--- config.mk ---
export PLATFORM = ihp-sg13g2
export DESIGN_NAME = adc_serial_sampler
export DESIGN_NICKNAME = d
export VERILOG_FILES = /design/src/rtl/adc_serial_sampler.sv
export SDC_FILE = /design/constraint.sdc
export NUM_CORES = 1
export LEC_CHECK = 0
export ABC_CLOCK_PERIOD_IN_PS = 1700
export BUFFER_PORTS_ARGS = -buffer_cell sg13g2_buf_4
export CAP_MARGIN = 10
export CORE_ASPECT_RATIO = 0.7
export CORE_MARGIN = 24
export CORE_UTILIZATION = 35
export DETAILED_ROUTE_END_ITERATION = 10
export PLACE_DENSITY_LB_ADDON = 0.12
export SETUP_SLACK_MARGIN = 0.5
export SKIP_LAST_GASP = 1
export SYNTH_ARGS = -nofsm -noshare
export SYNTH_HDL_FRONTEND = slang
export SYNTH_SLANG_ARGS = --single-unit
export TNS_END_PERCENT = 10
--- constraint.sdc ---
create_clock -name clk -period 1.7 [get_ports clk]
set_clock_uncertainty 0.05 [all_clocks]
set_input_delay 0.255 -clock clk [delete_from_list [all_inputs] [get_ports clk]]
set_output_delay 0.255 -clock clk [all_outputs]
set_load 0.01 [all_outputs]
--- src/rtl/adc_serial_sampler.sv ---
// Serial-ADC capture engine: track window, 16-period SCLK/CS_n frame, MSB-first shift-in.
// Optional ADC_OVERSAMPLE_EN averages 2**AVG_LOG2 conversions per request.
module adc_serial_sampler #(
    parameter int DATA_BITS    = 12,
    parameter int OUT_BITS     = 8,
    parameter int OUT_LSB      = 0,
    parameter int SCLK_HALF    = 1,
    parameter int TRACK_CYCLES = 14,
    parameter int LEAD_ZEROS   = 3,
    parameter int AVG_LOG2     = 2
) (
    input  logic                clk,
    input  logic                reset,
    input  logic                adc_capture_start,
    output logic                adc_capture_done,
    output logic                data_valid,
    input  logic                data_ready,
    output logic [OUT_BITS-1:0] pixel_data,
    output logic                busy,
    output logic                overrun,
    input  logic                sdata,
    output logic                sclk,
    output logic                cs_n
);

    localparam int TW      = (TRACK_CYCLES > 1) ? $clog2(TRACK_CYCLES) : 1;
    localparam int SW      = (SCLK_HALF > 1) ? $clog2(SCLK_HALF) : 1;
    localparam int TRAIL_P = 16 - LEAD_ZEROS - DATA_BITS;

    typedef enum logic [2:0] {
        S_IDLE,
        S_TRACK,
        S_ZEROS,
        S_READ,
        S_TRAIL,
        S_HOLD
    } state_t;

    state_t               r_state, w_state_n;
    logic [TW-1:0]        r_timer, w_timer_n;
    logic [SW-1:0]        r_sub, w_sub_n;
    logic [4:0]           r_hp, w_hp_n;
    logic [DATA_BITS-1:0] r_shift, w_shift_n;
    logic                 r_sclk, w_sclk_n;
    logic                 r_cs_n, w_cs_n_n;
    logic                 r_done, w_done_n;
    logic                 r_valid, w_valid_n;
    logic [OUT_BITS-1:0]  r_pix, w_pix_n;
    logic                 r_busy;
    logic                 r_overrun, w_overrun_n;
    logic                 r_pending, w_pending_n;
    logic                 w_in_frame, w_sub_end, w_per_end;
    logic                 w_accept, w_frame_end, w_req, w_final;
    logic [3:0]           w_per;

`ifdef ADC_OVERSAMPLE_EN
    localparam int AW = DATA_BITS + AVG_LOG2;
    localparam int CW = (AVG_LOG2 > 0) ? AVG_LOG2 : 1;
    logic [AW-1:0] r_acc, w_acc_n, w_sum, w_avg;
    logic [CW-1:0] r_conv, w_conv_n;
    assign w_sum   = r_acc + AW'(w_shift_n);
    assign w_avg   = w_sum >> AVG_LOG2;
    assign w_final = (r_conv == CW'((1 << AVG_LOG2) - 1));
`else
    logic w_unused_cfg;
    assign w_unused_cfg = ^AVG_LOG2;
    assign w_final      = 1'b1;
`endif

    assign w_in_frame = r_state inside {S_ZEROS, S_READ, S_TRAIL};
    assign w_sub_end  = (r_sub == SW'(SCLK_HALF - 1));
    assign w_per_end  = w_in_frame && w_sub_end && r_hp[0];
    assign w_per      = r_hp[4:1];
    assign w_accept   = (r_state == S_HOLD) && data_ready;
    // sample in the last clk of each high phase, just before the falling edge
    assign w_shift_n  = ((r_state == S_READ) && w_per_end)
                      ? {r_shift[DATA_BITS-2:0], sdata} : r_shift;

    always_comb begin
        w_state_n   = r_state;
        w_timer_n   = r_timer;
        w_sub_n     = r_sub;
        w_hp_n      = r_hp;
        w_sclk_n    = r_sclk;
        w_cs_n_n    = r_cs_n;
        w_done_n    = 1'b0;
        w_valid_n   = r_valid;
        w_pix_n     = r_pix;
        w_overrun_n = 1'b0;
        w_pending_n = r_pending;
        w_frame_end = 1'b0;
        w_req       = 1'b0;
`ifdef ADC_OVERSAMPLE_EN
        w_acc_n     = r_acc;
        w_conv_n    = r_conv;
`endif
        if (adc_capture_start && (r_state != S_IDLE) && !w_accept) begin
            if (r_pending) w_overrun_n = 1'b1;
            else           w_pending_n = 1'b1;
        end

        unique case (r_state)
            S_IDLE: w_req = adc_capture_start;
            S_TRACK: begin
                w_timer_n = r_timer - 1'b1;
                if (r_timer == '0) begin
                    w_state_n = (LEAD_ZEROS == 0) ? S_READ : S_ZEROS;
                    w_cs_n_n  = 1'b0;
                    w_sclk_n  = 1'b0;
                    w_sub_n   = '0;
                    w_hp_n    = '0;
                    w_done_n  = w_final;
                end
            end
            S_ZEROS, S_READ, S_TRAIL: begin
                if (w_sub_end) begin
                    w_sub_n  = '0;
                    w_hp_n   = r_hp + 1'b1;
                    w_sclk_n = ~r_sclk;
                end else begin
                    w_sub_n  = r_sub + 1'b1;
                end
                if (w_per_end) begin
                    if (r_state == S_ZEROS && w_per == 4'(LEAD_ZEROS - 1))
                        w_state_n = S_READ;
                    if (r_state == S_READ
                        && w_per == 4'(LEAD_ZEROS + DATA_BITS - 1)) begin
                        if (TRAIL_P == 0) w_frame_end = 1'b1;
                        else              w_state_n   = S_TRAIL;
                    end
                    if (r_state == S_TRAIL && w_per == 4'd15)
                        w_frame_end = 1'b1;
                end
            end
            S_HOLD: begin
                if (w_accept) begin
                    w_valid_n = 1'b0;
                    // a start on the accept cycle is served immediately
                    if (r_pending || adc_capture_start) begin
                        w_req       = 1'b1;
                        w_pending_n = r_pending && adc_capture_start;
                    end else begin
                        w_state_n   = S_IDLE;
                    end
                end
            end
            default: w_state_n = S_IDLE;
        endcase

        if (w_frame_end) begin
            w_cs_n_n = 1'b1;
            w_sclk_n = 1'b1;
            if (w_final) begin
                w_state_n = S_HOLD;
                w_valid_n = 1'b1;
`ifdef ADC_OVERSAMPLE_EN
                w_pix_n   = w_avg[OUT_LSB+OUT_BITS-1:OUT_LSB];
`else
                w_pix_n   = w_shift_n[OUT_LSB+OUT_BITS-1:OUT_LSB];
`endif
            end else begin
                w_state_n = S_TRACK;
                w_timer_n = TW'(TRACK_CYCLES - 1);
`ifdef ADC_OVERSAMPLE_EN
                w_conv_n  = r_conv + 1'b1;
                w_acc_n   = w_sum;
`endif
            end
        end

        if (w_req) begin
            w_state_n = S_TRACK;
            w_timer_n = TW'(TRACK_CYCLES - 1);
`ifdef ADC_OVERSAMPLE_EN
            w_acc_n   = '0;
            w_conv_n  = '0;
`endif
        end
    end

    always_ff @(posedge clk) begin
        if (reset) begin
            r_state   <= S_IDLE;
            r_timer   <= '0;
            r_sub     <= '0;
            r_hp      <= '0;
            r_shift   <= '0;
            r_sclk    <= 1'b1;
            r_cs_n    <= 1'b1;
            r_done    <= 1'b0;
            r_valid   <= 1'b0;
            r_pix     <= '0;
            r_busy    <= 1'b0;
            r_overrun <= 1'b0;
            r_pending <= 1'b0;
`ifdef ADC_OVERSAMPLE_EN
            r_acc     <= '0;
            r_conv    <= '0;
`endif
        end else begin
            r_state   <= w_state_n;
            r_timer   <= w_timer_n;
            r_sub     <= w_sub_n;
            r_hp      <= w_hp_n;
            r_shift   <= w_shift_n;
            r_sclk    <= w_sclk_n;
            r_cs_n    <= w_cs_n_n;
            r_done    <= w_done_n;
            r_valid   <= w_valid_n;
            r_pix     <= w_pix_n;
            r_busy    <= (w_state_n != S_IDLE);
            r_overrun <= w_overrun_n;
            r_pending <= w_pending_n;
`ifdef ADC_OVERSAMPLE_EN
            r_acc     <= w_acc_n;
            r_conv    <= w_conv_n;
`endif
        end
    end

    assign adc_capture_done = r_done;
    assign data_valid       = r_valid;
    assign pixel_data       = r_pix;
    assign busy             = r_busy;
    assign overrun          = r_overrun;
    assign sclk             = r_sclk;
    assign cs_n             = r_cs_n;

endmodule

## Word level (Yosys, flattened, before mapping)

Cells that the tools add are included.

- Register bits: 36
- Input bits: 5
- Output and inout port bits: 14
- Word-level logic and storage cells: 96

- Add/subtract/negate cells: 3
- Equality and inequality tests: 10
- Multiplexer cells: 35
- Bitwise operators: 4
- Reduce and logical (&&, ||, !) cells: 30

Operator list:

| kind | count |
|---|---|
| $mux W3 | 8 |
| $mux W1 | 17 |
| $pmux W3 S4 | 1 |
| $logic_and A1 B1 Y1 | 10 |
| $mux W5 | 2 |
| $pmux W5 S2 | 1 |
| $reduce_bool A3 Y1 | 3 |
| $eq A4 B4 Y1 const B | 2 |
| $mux W4 | 2 |
| $mux W8 | 1 |
| $reduce_bool A2 Y1 | 4 |
| $reduce_or A2 Y1 | 4 |
| $eq A3 B2 Y1 const B | 2 |
| $eq A3 B3 Y1 const B | 2 |
| $pmux W1 S2 | 3 |
| $reduce_and A2 Y1 | 3 |
| $add A5 B1 Y5 const B | 1 |
| $eq A4 B2 Y1 const B | 1 |
| $logic_not A4 Y1 | 1 |
| $ne A2 B2 Y1 const B | 2 |
| $not A1 Y1 | 4 |
| $sub A4 B1 Y4 const B | 1 |
| $eq A3 B1 Y1 const B | 1 |
| $logic_not A3 Y1 | 1 |
| other kinds (5) | 5 |

## Longest topological paths before layout

Gate-level depths: netlist of the first run.

- Word-level depth: 9
- Depth in mapped cells: 6
- Gate-level depth less buffers: 4

## Least setup slack after synthesis of the first run

Ideal clock, no wire load.

- Kind: register to register
- Start point: register r_hp[2]
- End point: register r_pix[2], in the netlist pixel_data[2]
- Setup time: 0.117 ns
- Arrival: 0.864 ns
- Required time: 1.533 ns
- Setup slack: 0.669 ns
- Stages on the path, launching flop included: 6
- Buffers on the path: 1
- Clock period less this slack: 1.031 ns
- Cell sequence: dfrbpq_1 > nand4_1 > nor4_2 > buf_8 > nand3_1 > and3_1

- Longest elaborated chain between the ends: 5

RTL lines:

| item | RTL line | source |
|---|---|---|
| start, declared | 42 | `logic [4:0] r_hp, w_hp_n;` |
| start signal, assigned | 204 | `r_hp <= w_hp_n;` |
| $eq A4 B4 Y1 | 131 | `if (r_state == S_TRAIL && w_per == 4'd15)` |
| $logic_and A1 B1 Y1 | 131 |  |
| $mux W1 | 131 |  |
| $mux W1 | 123 | `if (w_per_end) begin` |
| $mux W1 | 102 | `unique case (r_state)` |
| end signal, assigned | 210 | `r_pix <= w_pix_n;` |
| end, declared | 48 | `logic [OUT_BITS-1:0] r_pix, w_pix_n;` |

Every way passes these cells.
A chain may end at the register's enable or synchronous reset.

## Worst setup path after layout of the first run

- Start point: register r_state[1]
- End point: register r_timer[1]

- Longest elaborated chain between the ends: 5
- Elaborated cells on any way between the ends: 8
- Those cells by class: 2 x eq/ne; 3 x mux; 3 x reduce/logical

RTL lines:

| item | RTL line | source |
|---|---|---|
| start, declared | 39 | `state_t r_state, w_state_n;` |
| start signal, assigned | 201 | `r_state <= w_state_n;` |
| $eq A3 B3 Y1 | 74, 102 |  |
| $logic_and A1 B1 Y1 | 74 | `assign w_accept = (r_state == S_HOLD) && data_ready;` |
| $mux W1 | 136 | `if (w_accept) begin` |
| $pmux W1 S2 | 102 |  |
| $reduce_or A2 Y1 (no line) | n/a |  |
| end signal, assigned | 202 | `r_timer <= w_timer_n;` |
| end, declared | 40 | `logic [TW-1:0] r_timer, w_timer_n;` |

Parallel ways exist; a longest one is shown, timed or not. The select of a mux whose other input is x is not followed.

==> reports/qor.yml, run 1 <==
final_layout:
  final_nets: 291
  fillers: 601
  area_delta_synth_final_pct: 22.5
  final_common_cell: "tiehi"
  final_cell_mix: "tiehi (35), dfrbpq_1 (30), buf_4 (29), nor2_1 (25), a21oi_1 (23)"
  antenna_cells: 0
  drive_gt1_frac: 0.180
synth:
  synth_area_leaders: "dfrbpq_1 (51%), a21oi_1 (6.2%), nor2_1 (5.4%), nor3_1 (5.1%), and3_1 (3.0%)"
  yosys.area.top_type: "dfrbpq_1"
  syn_area_sq_mm: 0.00338
  syn_avg_cell_area_sq_um: 16.0
  synth_ff_type: "dfrbpq_1"
  yosys.area.top_type_share: 0.507
  synth-seq-cells: 35
  yosysSeqAreaShare: 0.507
  synth_cell_types: 30
  synth_cells: 211
  ys.warnings.count: 1
drt:
  drt_iter0_drc: 86
  avgViaCountPerCell: 5.33
  wl_per_cell_um: 20.7
  first_pass_iters: 6
  routed_wl_mm: 5.97
  vias: 1540
  drc_errors: 0
  ant_nets: 0
die:
  n_tap_cell: 0
  core_sq_mm: 0.00930
  start_util: 0.364
  die_area_sq_mm: 0.0215
  io_pins: 19
  fp.dieH_um: 130
  die_w_um: 165
  rows: 21
sta:
  hold_viol_final: 0
  max_freq_mhz: 868
  tns_ns: 0
  drv_fanout: 0
  rsz0062_at_grt: "yes"
  slew_violations: 0
  period_needed_ns: 1.15
  worst_pin_slew_ns: 0.333
  period_share: 0.678
  slew_headroom: 0.867
  setup_viol: 0
global_routing:
  grt_pass1_vias: 1569
  grt_start_max_net_pins: 9
  grtUsageTotal: 0.0393
  grt_pass1_wl_mm: 9.35
  grt_antenna_before_repair: 0
  overflow: 0
pwr:
  power_w: 0.00178
  leakagePower_nw: 332
  power_density_mw_per_mm2: 430
  ir_worst_vdd_v: 0.00359
clocking:
  clock_latency_ns: 0.24
  cts_htree_levels: 3
  cts-root-buf: "buf_4"
  clock_sinks: 35
  clkTransAtPathRegs_ns: 0.04
  clk_path_buf_depth: 2
  cts_buffers: 9
  cts_tree: "built"
  cts_hold_buf: 0
critical_path:
  setup.worst_path.start_class: "register"
  critPathMaxFanout: 5
  worstPathRequired_ns: 1.75
  worst-setup-path-type: "reg2reg"
  crit_arrival_ns: 1.20
  critPathCaptureType: "register"
outcome:
  status: "finished, final reports clean"
placed_design:
  dp_hpwl_mm: 4.44
  portBuffers: 18
  gp_congestion: 0.455
job:
  max_cap_viol_count: 0
hold_path:
  hp-class: "in2reg"
[cell usage after synthesis, types with 2 or more instances]
cell type	number
dfrbpq_1	35
nor2_1	25
a21oi_1	23
nor3_1	19
inv_1	12
nand3_1	11
o21ai_1	11
and2_1	10
and3_1	8
nor3_2	6
buf_1	5
buf_2	5
nand2_1	5
nand2b_1	5
nor2b_1	5
or2_1	5
a21o_1	2
a221oi_1	2
nand2b_2	2
nand3b_1	2
nor4_1	2
or4_1	2
xnor2_1	2
[worst max-delay path, stage by stage, from the launching register on]
cell and delay, ns:
dfrbpq_1 0.21, buf_1 0.13, nand2b_2 0.15, buf_1 0.13, nor3_1 0.16, xnor2_1 0.10
nor3_1 0.10
[cells by family (layout without fill, tap and decap cells)]
| family | Yosys count | in the layout | share of synthesized area |
|---|---|---|---|
| AOI/OAI and AO/OA | 38 | 38 | 0.107 |
| and+or+nand+nor | 111 | 111 | 0.320 |
| DFF | 35 | 35 | 0.507 |
| buffers and inverters | 24 | 68 | 0.0548 |
| other | 1 | 35 | 0.00215 |
| xor gates and xnor gates | 2 | 2 | 0.00859 |
[metal layers]
metal / GRT usage / wire (um) / part of all wire
Metal3: 0.0746 / 3050 / 0.51
Metal2: 0.0829 / 2890 / 0.48
Metal5: 0 / 0 / 0
Metal4: 0 / 24 / 0.0040
[state kept, by name (all words and copies together) (netlist names), 3 cells and up]
signal,cells
r_state,3
pixel_data,8
r_shift,8
r_timer,4
r_hp,5
[power breakdown]
| group | switching (W) | internal (W) |
|---|---|---|
| combinational | 0.000107 | 0.0000826 |
| sequential | 0.0000225 | 0.00116 |
| clock | 0.000205 | 0.000203 |
[what timing repair did]
action	4_1_cts	5_1_grt
pin swaps	2	4
resized for setup	3	9
gates cloned	0	0
endpoints found under the setup margin	21	23
setup buffers	4	6
[through the flow]
stage / cells / cell area [sq um] / setup WS [ns] / util / hold slack (ns)
2_1_floorplan: 245 / 3630 / 0.669 / - / 0.224
3_3_place_gp: 265 / 3870 / 0.308 / 0.416 / 0.248
3_5_place_dp: 265 / 3870 / 0.246 / 0.416 / 0.251
4_1_cts: 283 / 4080 / 0.498 / 0.439 / 0.119
5_1_grt: 289 / 4140 / 0.480 / 0.446 / 0.112
6_report: 289 / 4140 / 0.548 / 0.446 / 0.121
[layout make-up]
cell class	count	area [sq um]	area share
Multi-Input combinational cell	151	1480	0.357
Clock buffer	9	131	0.0315
Sequential cell	35	1720	0.416
Tie cell	35	254	0.0613
Clock inverter	5	27.2	0.00657
Inverter	12	65.3	0.0158
Timing Repair Buffer	42	463	0.112
[worst paths after layout]
kind	start	cells after the start	endpoint	slack [ns]
max	r_state[1]	6	r_timer[1]	0.55
min	reset	2	data_valid	0.12
max reg2reg	r_state[1]	6	r_timer[1]	0.55
min reg2reg	r_pending	2	overrun	0.26
(Power assumes the default switching activity.)
==> inputs of run 2 (changes only) <==
--- a/config.mk
+++ b/config.mk
@@ -5,7 +5,7 @@
 export SDC_FILE = /design/constraint.sdc
 export NUM_CORES = 1
 export LEC_CHECK = 0
-export ABC_CLOCK_PERIOD_IN_PS = 1700
+export ABC_CLOCK_PERIOD_IN_PS = 1100
 export BUFFER_PORTS_ARGS = -buffer_cell sg13g2_buf_4
 export CAP_MARGIN = 10
 export CORE_ASPECT_RATIO = 0.7
==> constraint.sdc (replaced) <==
create_clock -name clk -period 1.1 [get_ports clk]
set_clock_uncertainty 0.05 [all_clocks]
set_input_delay 0.165 -clock clk [delete_from_list [all_inputs] [get_ports clk]]
set_output_delay 0.165 -clock clk [all_outputs]
set_load 0.01 [all_outputs]
==> run 2 against run 1 <==
  * Cell count rose by 6.9%
  * Critical path type unchanged
  * Utilization up 2.5 points
  * Die area did not move
  * Critical endpoint is now pixel_data[3]
  * Maximum frequency is 10% higher
  * Largest cell class unchanged
==> reports/qor.yml, run 2 (same netlist as run 1, synthesis figures left out) <==
pwr:
  power_density_mw_per_mm2: 640  # +49%
  leakagePower_nw: 326  # -1.8%
  ir_worst_vdd_v: 0.00553  # +54%
outcome:
  status: "finished, final reports clean"
critical_path:
  crit_slowest_cell: "dfrbpq_2"
  r2r-end: "pixel_data[3]"
  setup.worst_path.start_class: "register"
  reg2reg_slack_ns: 0.06  # -0.49 ns
  critPathMaxFanout: 6  # +1
  slowest_delay_ns: 0.19  # -0.02 ns
  crit_arrival_ns: 1.09  # -0.11 ns
  r2r-start: "r_hp[3]"
  reg2reg_depth: 6  # unchanged
  worstPathRequired_ns: 1.14  # -0.61 ns
  critPathCaptureType: "register"
  worst-setup-path-type: "reg2reg"
  cp_num_buf_inv: 2  # unchanged
  worstPathCellList: "nand4_1, buf_2, nor4_2, buf_4, nor2_1, nor3_1"
  crit_start: "r_hp[3]"
  critPathTopFamily: "simple AND/OR/NAND/NOR gates"
placed_design:
  dp.cells: 280  # +5.7%
  portBuffers: 18  # unchanged
  dpl-instance-area_sq_mm: 0.00402  # +3.9%
  gp_congestion: 0.449  # -1.2%
  place_ws_ns: -0.0157  # -0.261 ns
  dp_hpwl_mm: 4.68  # +5.4%
drt:
  wl_per_cell_um: 19.9  # -3.7%
  vias: 1625  # +5.5%
  drt_iter0_drc: 89  # +3.5%
  drc_errors: 0  # unchanged
  avgViaCountPerCell: 5.26  # -1.3%
  ant_nets: 0  # unchanged
  routed_wl_mm: 6.14  # +2.9%
  first_pass_iters: 4  # -2
clocking:
  cts_htree_levels: 3  # unchanged
  clock_latency_ns: 0.23  # about the same
  clk_path_buf_depth: 2  # unchanged
  cts-root-buf: "buf_4"
  cts_hold_buf: 0  # unchanged
  clkTransAtPathRegs_ns: 0.04  # about the same
  cts_tree: "built"
  cts_buffers: 9  # unchanged
  clock_sinks: 35  # unchanged
sta:
  period_share: 0.950  # +0.272
  period_needed_ns: 1.04  # -0.107 ns
  slew_violations: 0  # unchanged
  slew_headroom: 0.917  # +0.0502
  hold_viol_final: 0  # unchanged
  drv_fanout: 0  # unchanged
  setup_viol: 0  # unchanged
  rsz0062_at_grt: "yes"
  max_freq_mhz: 957  # +10%
  worst_pin_slew_ns: 0.207  # -0.126 ns
  setup_ws_ns: 0.0553  # -0.493 ns
die:
  n_tap_cell: 0  # unchanged
  fp.dieH_um: 130  # unchanged
  start_util: 0.364  # unchanged
  rows: 21  # unchanged
  io_pins: 19  # unchanged
  core_sq_mm: 0.00930  # unchanged
  die_area_sq_mm: 0.0215  # unchanged
  die_w_um: 165  # unchanged
global_routing:
  grtUsageTotal: 0.0409  # +0.00160
  overflow: 0  # unchanged
  grt_antenna_before_repair: 0  # unchanged
  grt_pass1_vias: 1700  # +8.3%
  grt_start_max_net_pins: 9  # unchanged
  grt_pass1_wl_mm: 9.88  # +5.6%
hold_path:
  min_from: "reset"
  hold_end: "r_shift[1]"
  hp-class: "in2reg"
  worstHoldPathCells: 2  # unchanged
final_layout:
  area_delta_synth_final_pct: 29.4
  final_nets: 309  # +6.2%
  antenna_cells: 0  # unchanged
  drive_gt1_frac: 0.210  # +0.0304
  final_util: 0.470  # +0.0248
  final_cell_mix: "tiehi (35), dfrbpq_1 (30), buf_4 (29), buf_1 (27)"
  stdcell_area_sq_mm: 0.00437  # +5.6%
  final_common_cell: "tiehi"
  final-instance-count-excl-fill: 309  # +6.9%
job:
  max_cap_viol_count: 0  # unchanged
## run 2: changes by cell type in the layout (fill, tap and decap cells not counted), sizes merged
cell / change
buf: +20
## run 2: how the worst max path moves through the flow
stage                    endpoint  slack [ns]  cells after the start
finish              pixel_data[3]        0.06                      6
global route           r_state[2]       -0.02                      5
CTS                 pixel_data[3]        0.05                      6
detailed placement  pixel_data[5]       -0.02                      6
global placement       r_shift[7]        0.01                      5
floorplan           pixel_data[2]        0.08                      5
## run 2: area by class of cell
class / instances / area, sq um
multi-input cells: 151 / 1520
clock inverters: 5 / 27.2
repair buffers: 60 / 637
clock buffers: 11 / 145
fillers: 574 / 4920
inverters: 12 / 65.3
tie cells: 35 / 254
flip-flops and latches: 35 / 1720
## run 2: through the flow
| step | setup TNS, ns | total power (W) | hold WS (ns) |
|---|---|---|---|
| floorplan | 0 | 0.00204 | 0.216 |
| global placement | 0 | 0.00215 | 0.244 |
| detailed placement | -0.0749 | 0.00215 | 0.241 |
| CTS | 0 | 0.00282 | 0.0438 |
| global route | -0.0561 | 0.00292 | 0.0301 |
| finish | 0 | 0.00280 | 0.0503 |
## run 2: where the power goes
group | switching, W | total [W] | internal (W)
Sequential | 0.0000325 | 0.00183 | 0.00180
Combinational | 0.000173 | 0.000325 | 0.000151
Clock | 0.000310 | 0.000644 | 0.000333
## run 2: worst reg2reg max path, stage delays in order (launching register included)
cell and delay, ns:
dfrbpq_2 0.19, nand4_1 0.11, buf_2 0.11, nor4_2 0.15
buf_4 0.17, nor2_1 0.04, nor3_1 0.09
## run 2: repair_timing
| item | in CTS | in global routing |
|---|---|---|
| endpoints found under the hold margin | 0 | 0 |
| setup buffers | 5 | 8 |
| pin swaps | 3 | 6 |
| cloned | 0 | 0 |
| resized for setup | 11 | 6 |
| endpoints found under the setup margin | 49 | 49 |
## run 2: metal layers
layer / vias up / GRT usage / share of wire / wire (um)
Metal5: - / 0 / 0 / 0
Metal4: 0 / 0 / 0.0023 / 14
Metal3: 8 / 0.0809 / 0.52 / 3210
Metal2: 710 / 0.0823 / 0.48 / 2920
Metal1: 907 / - / - / -
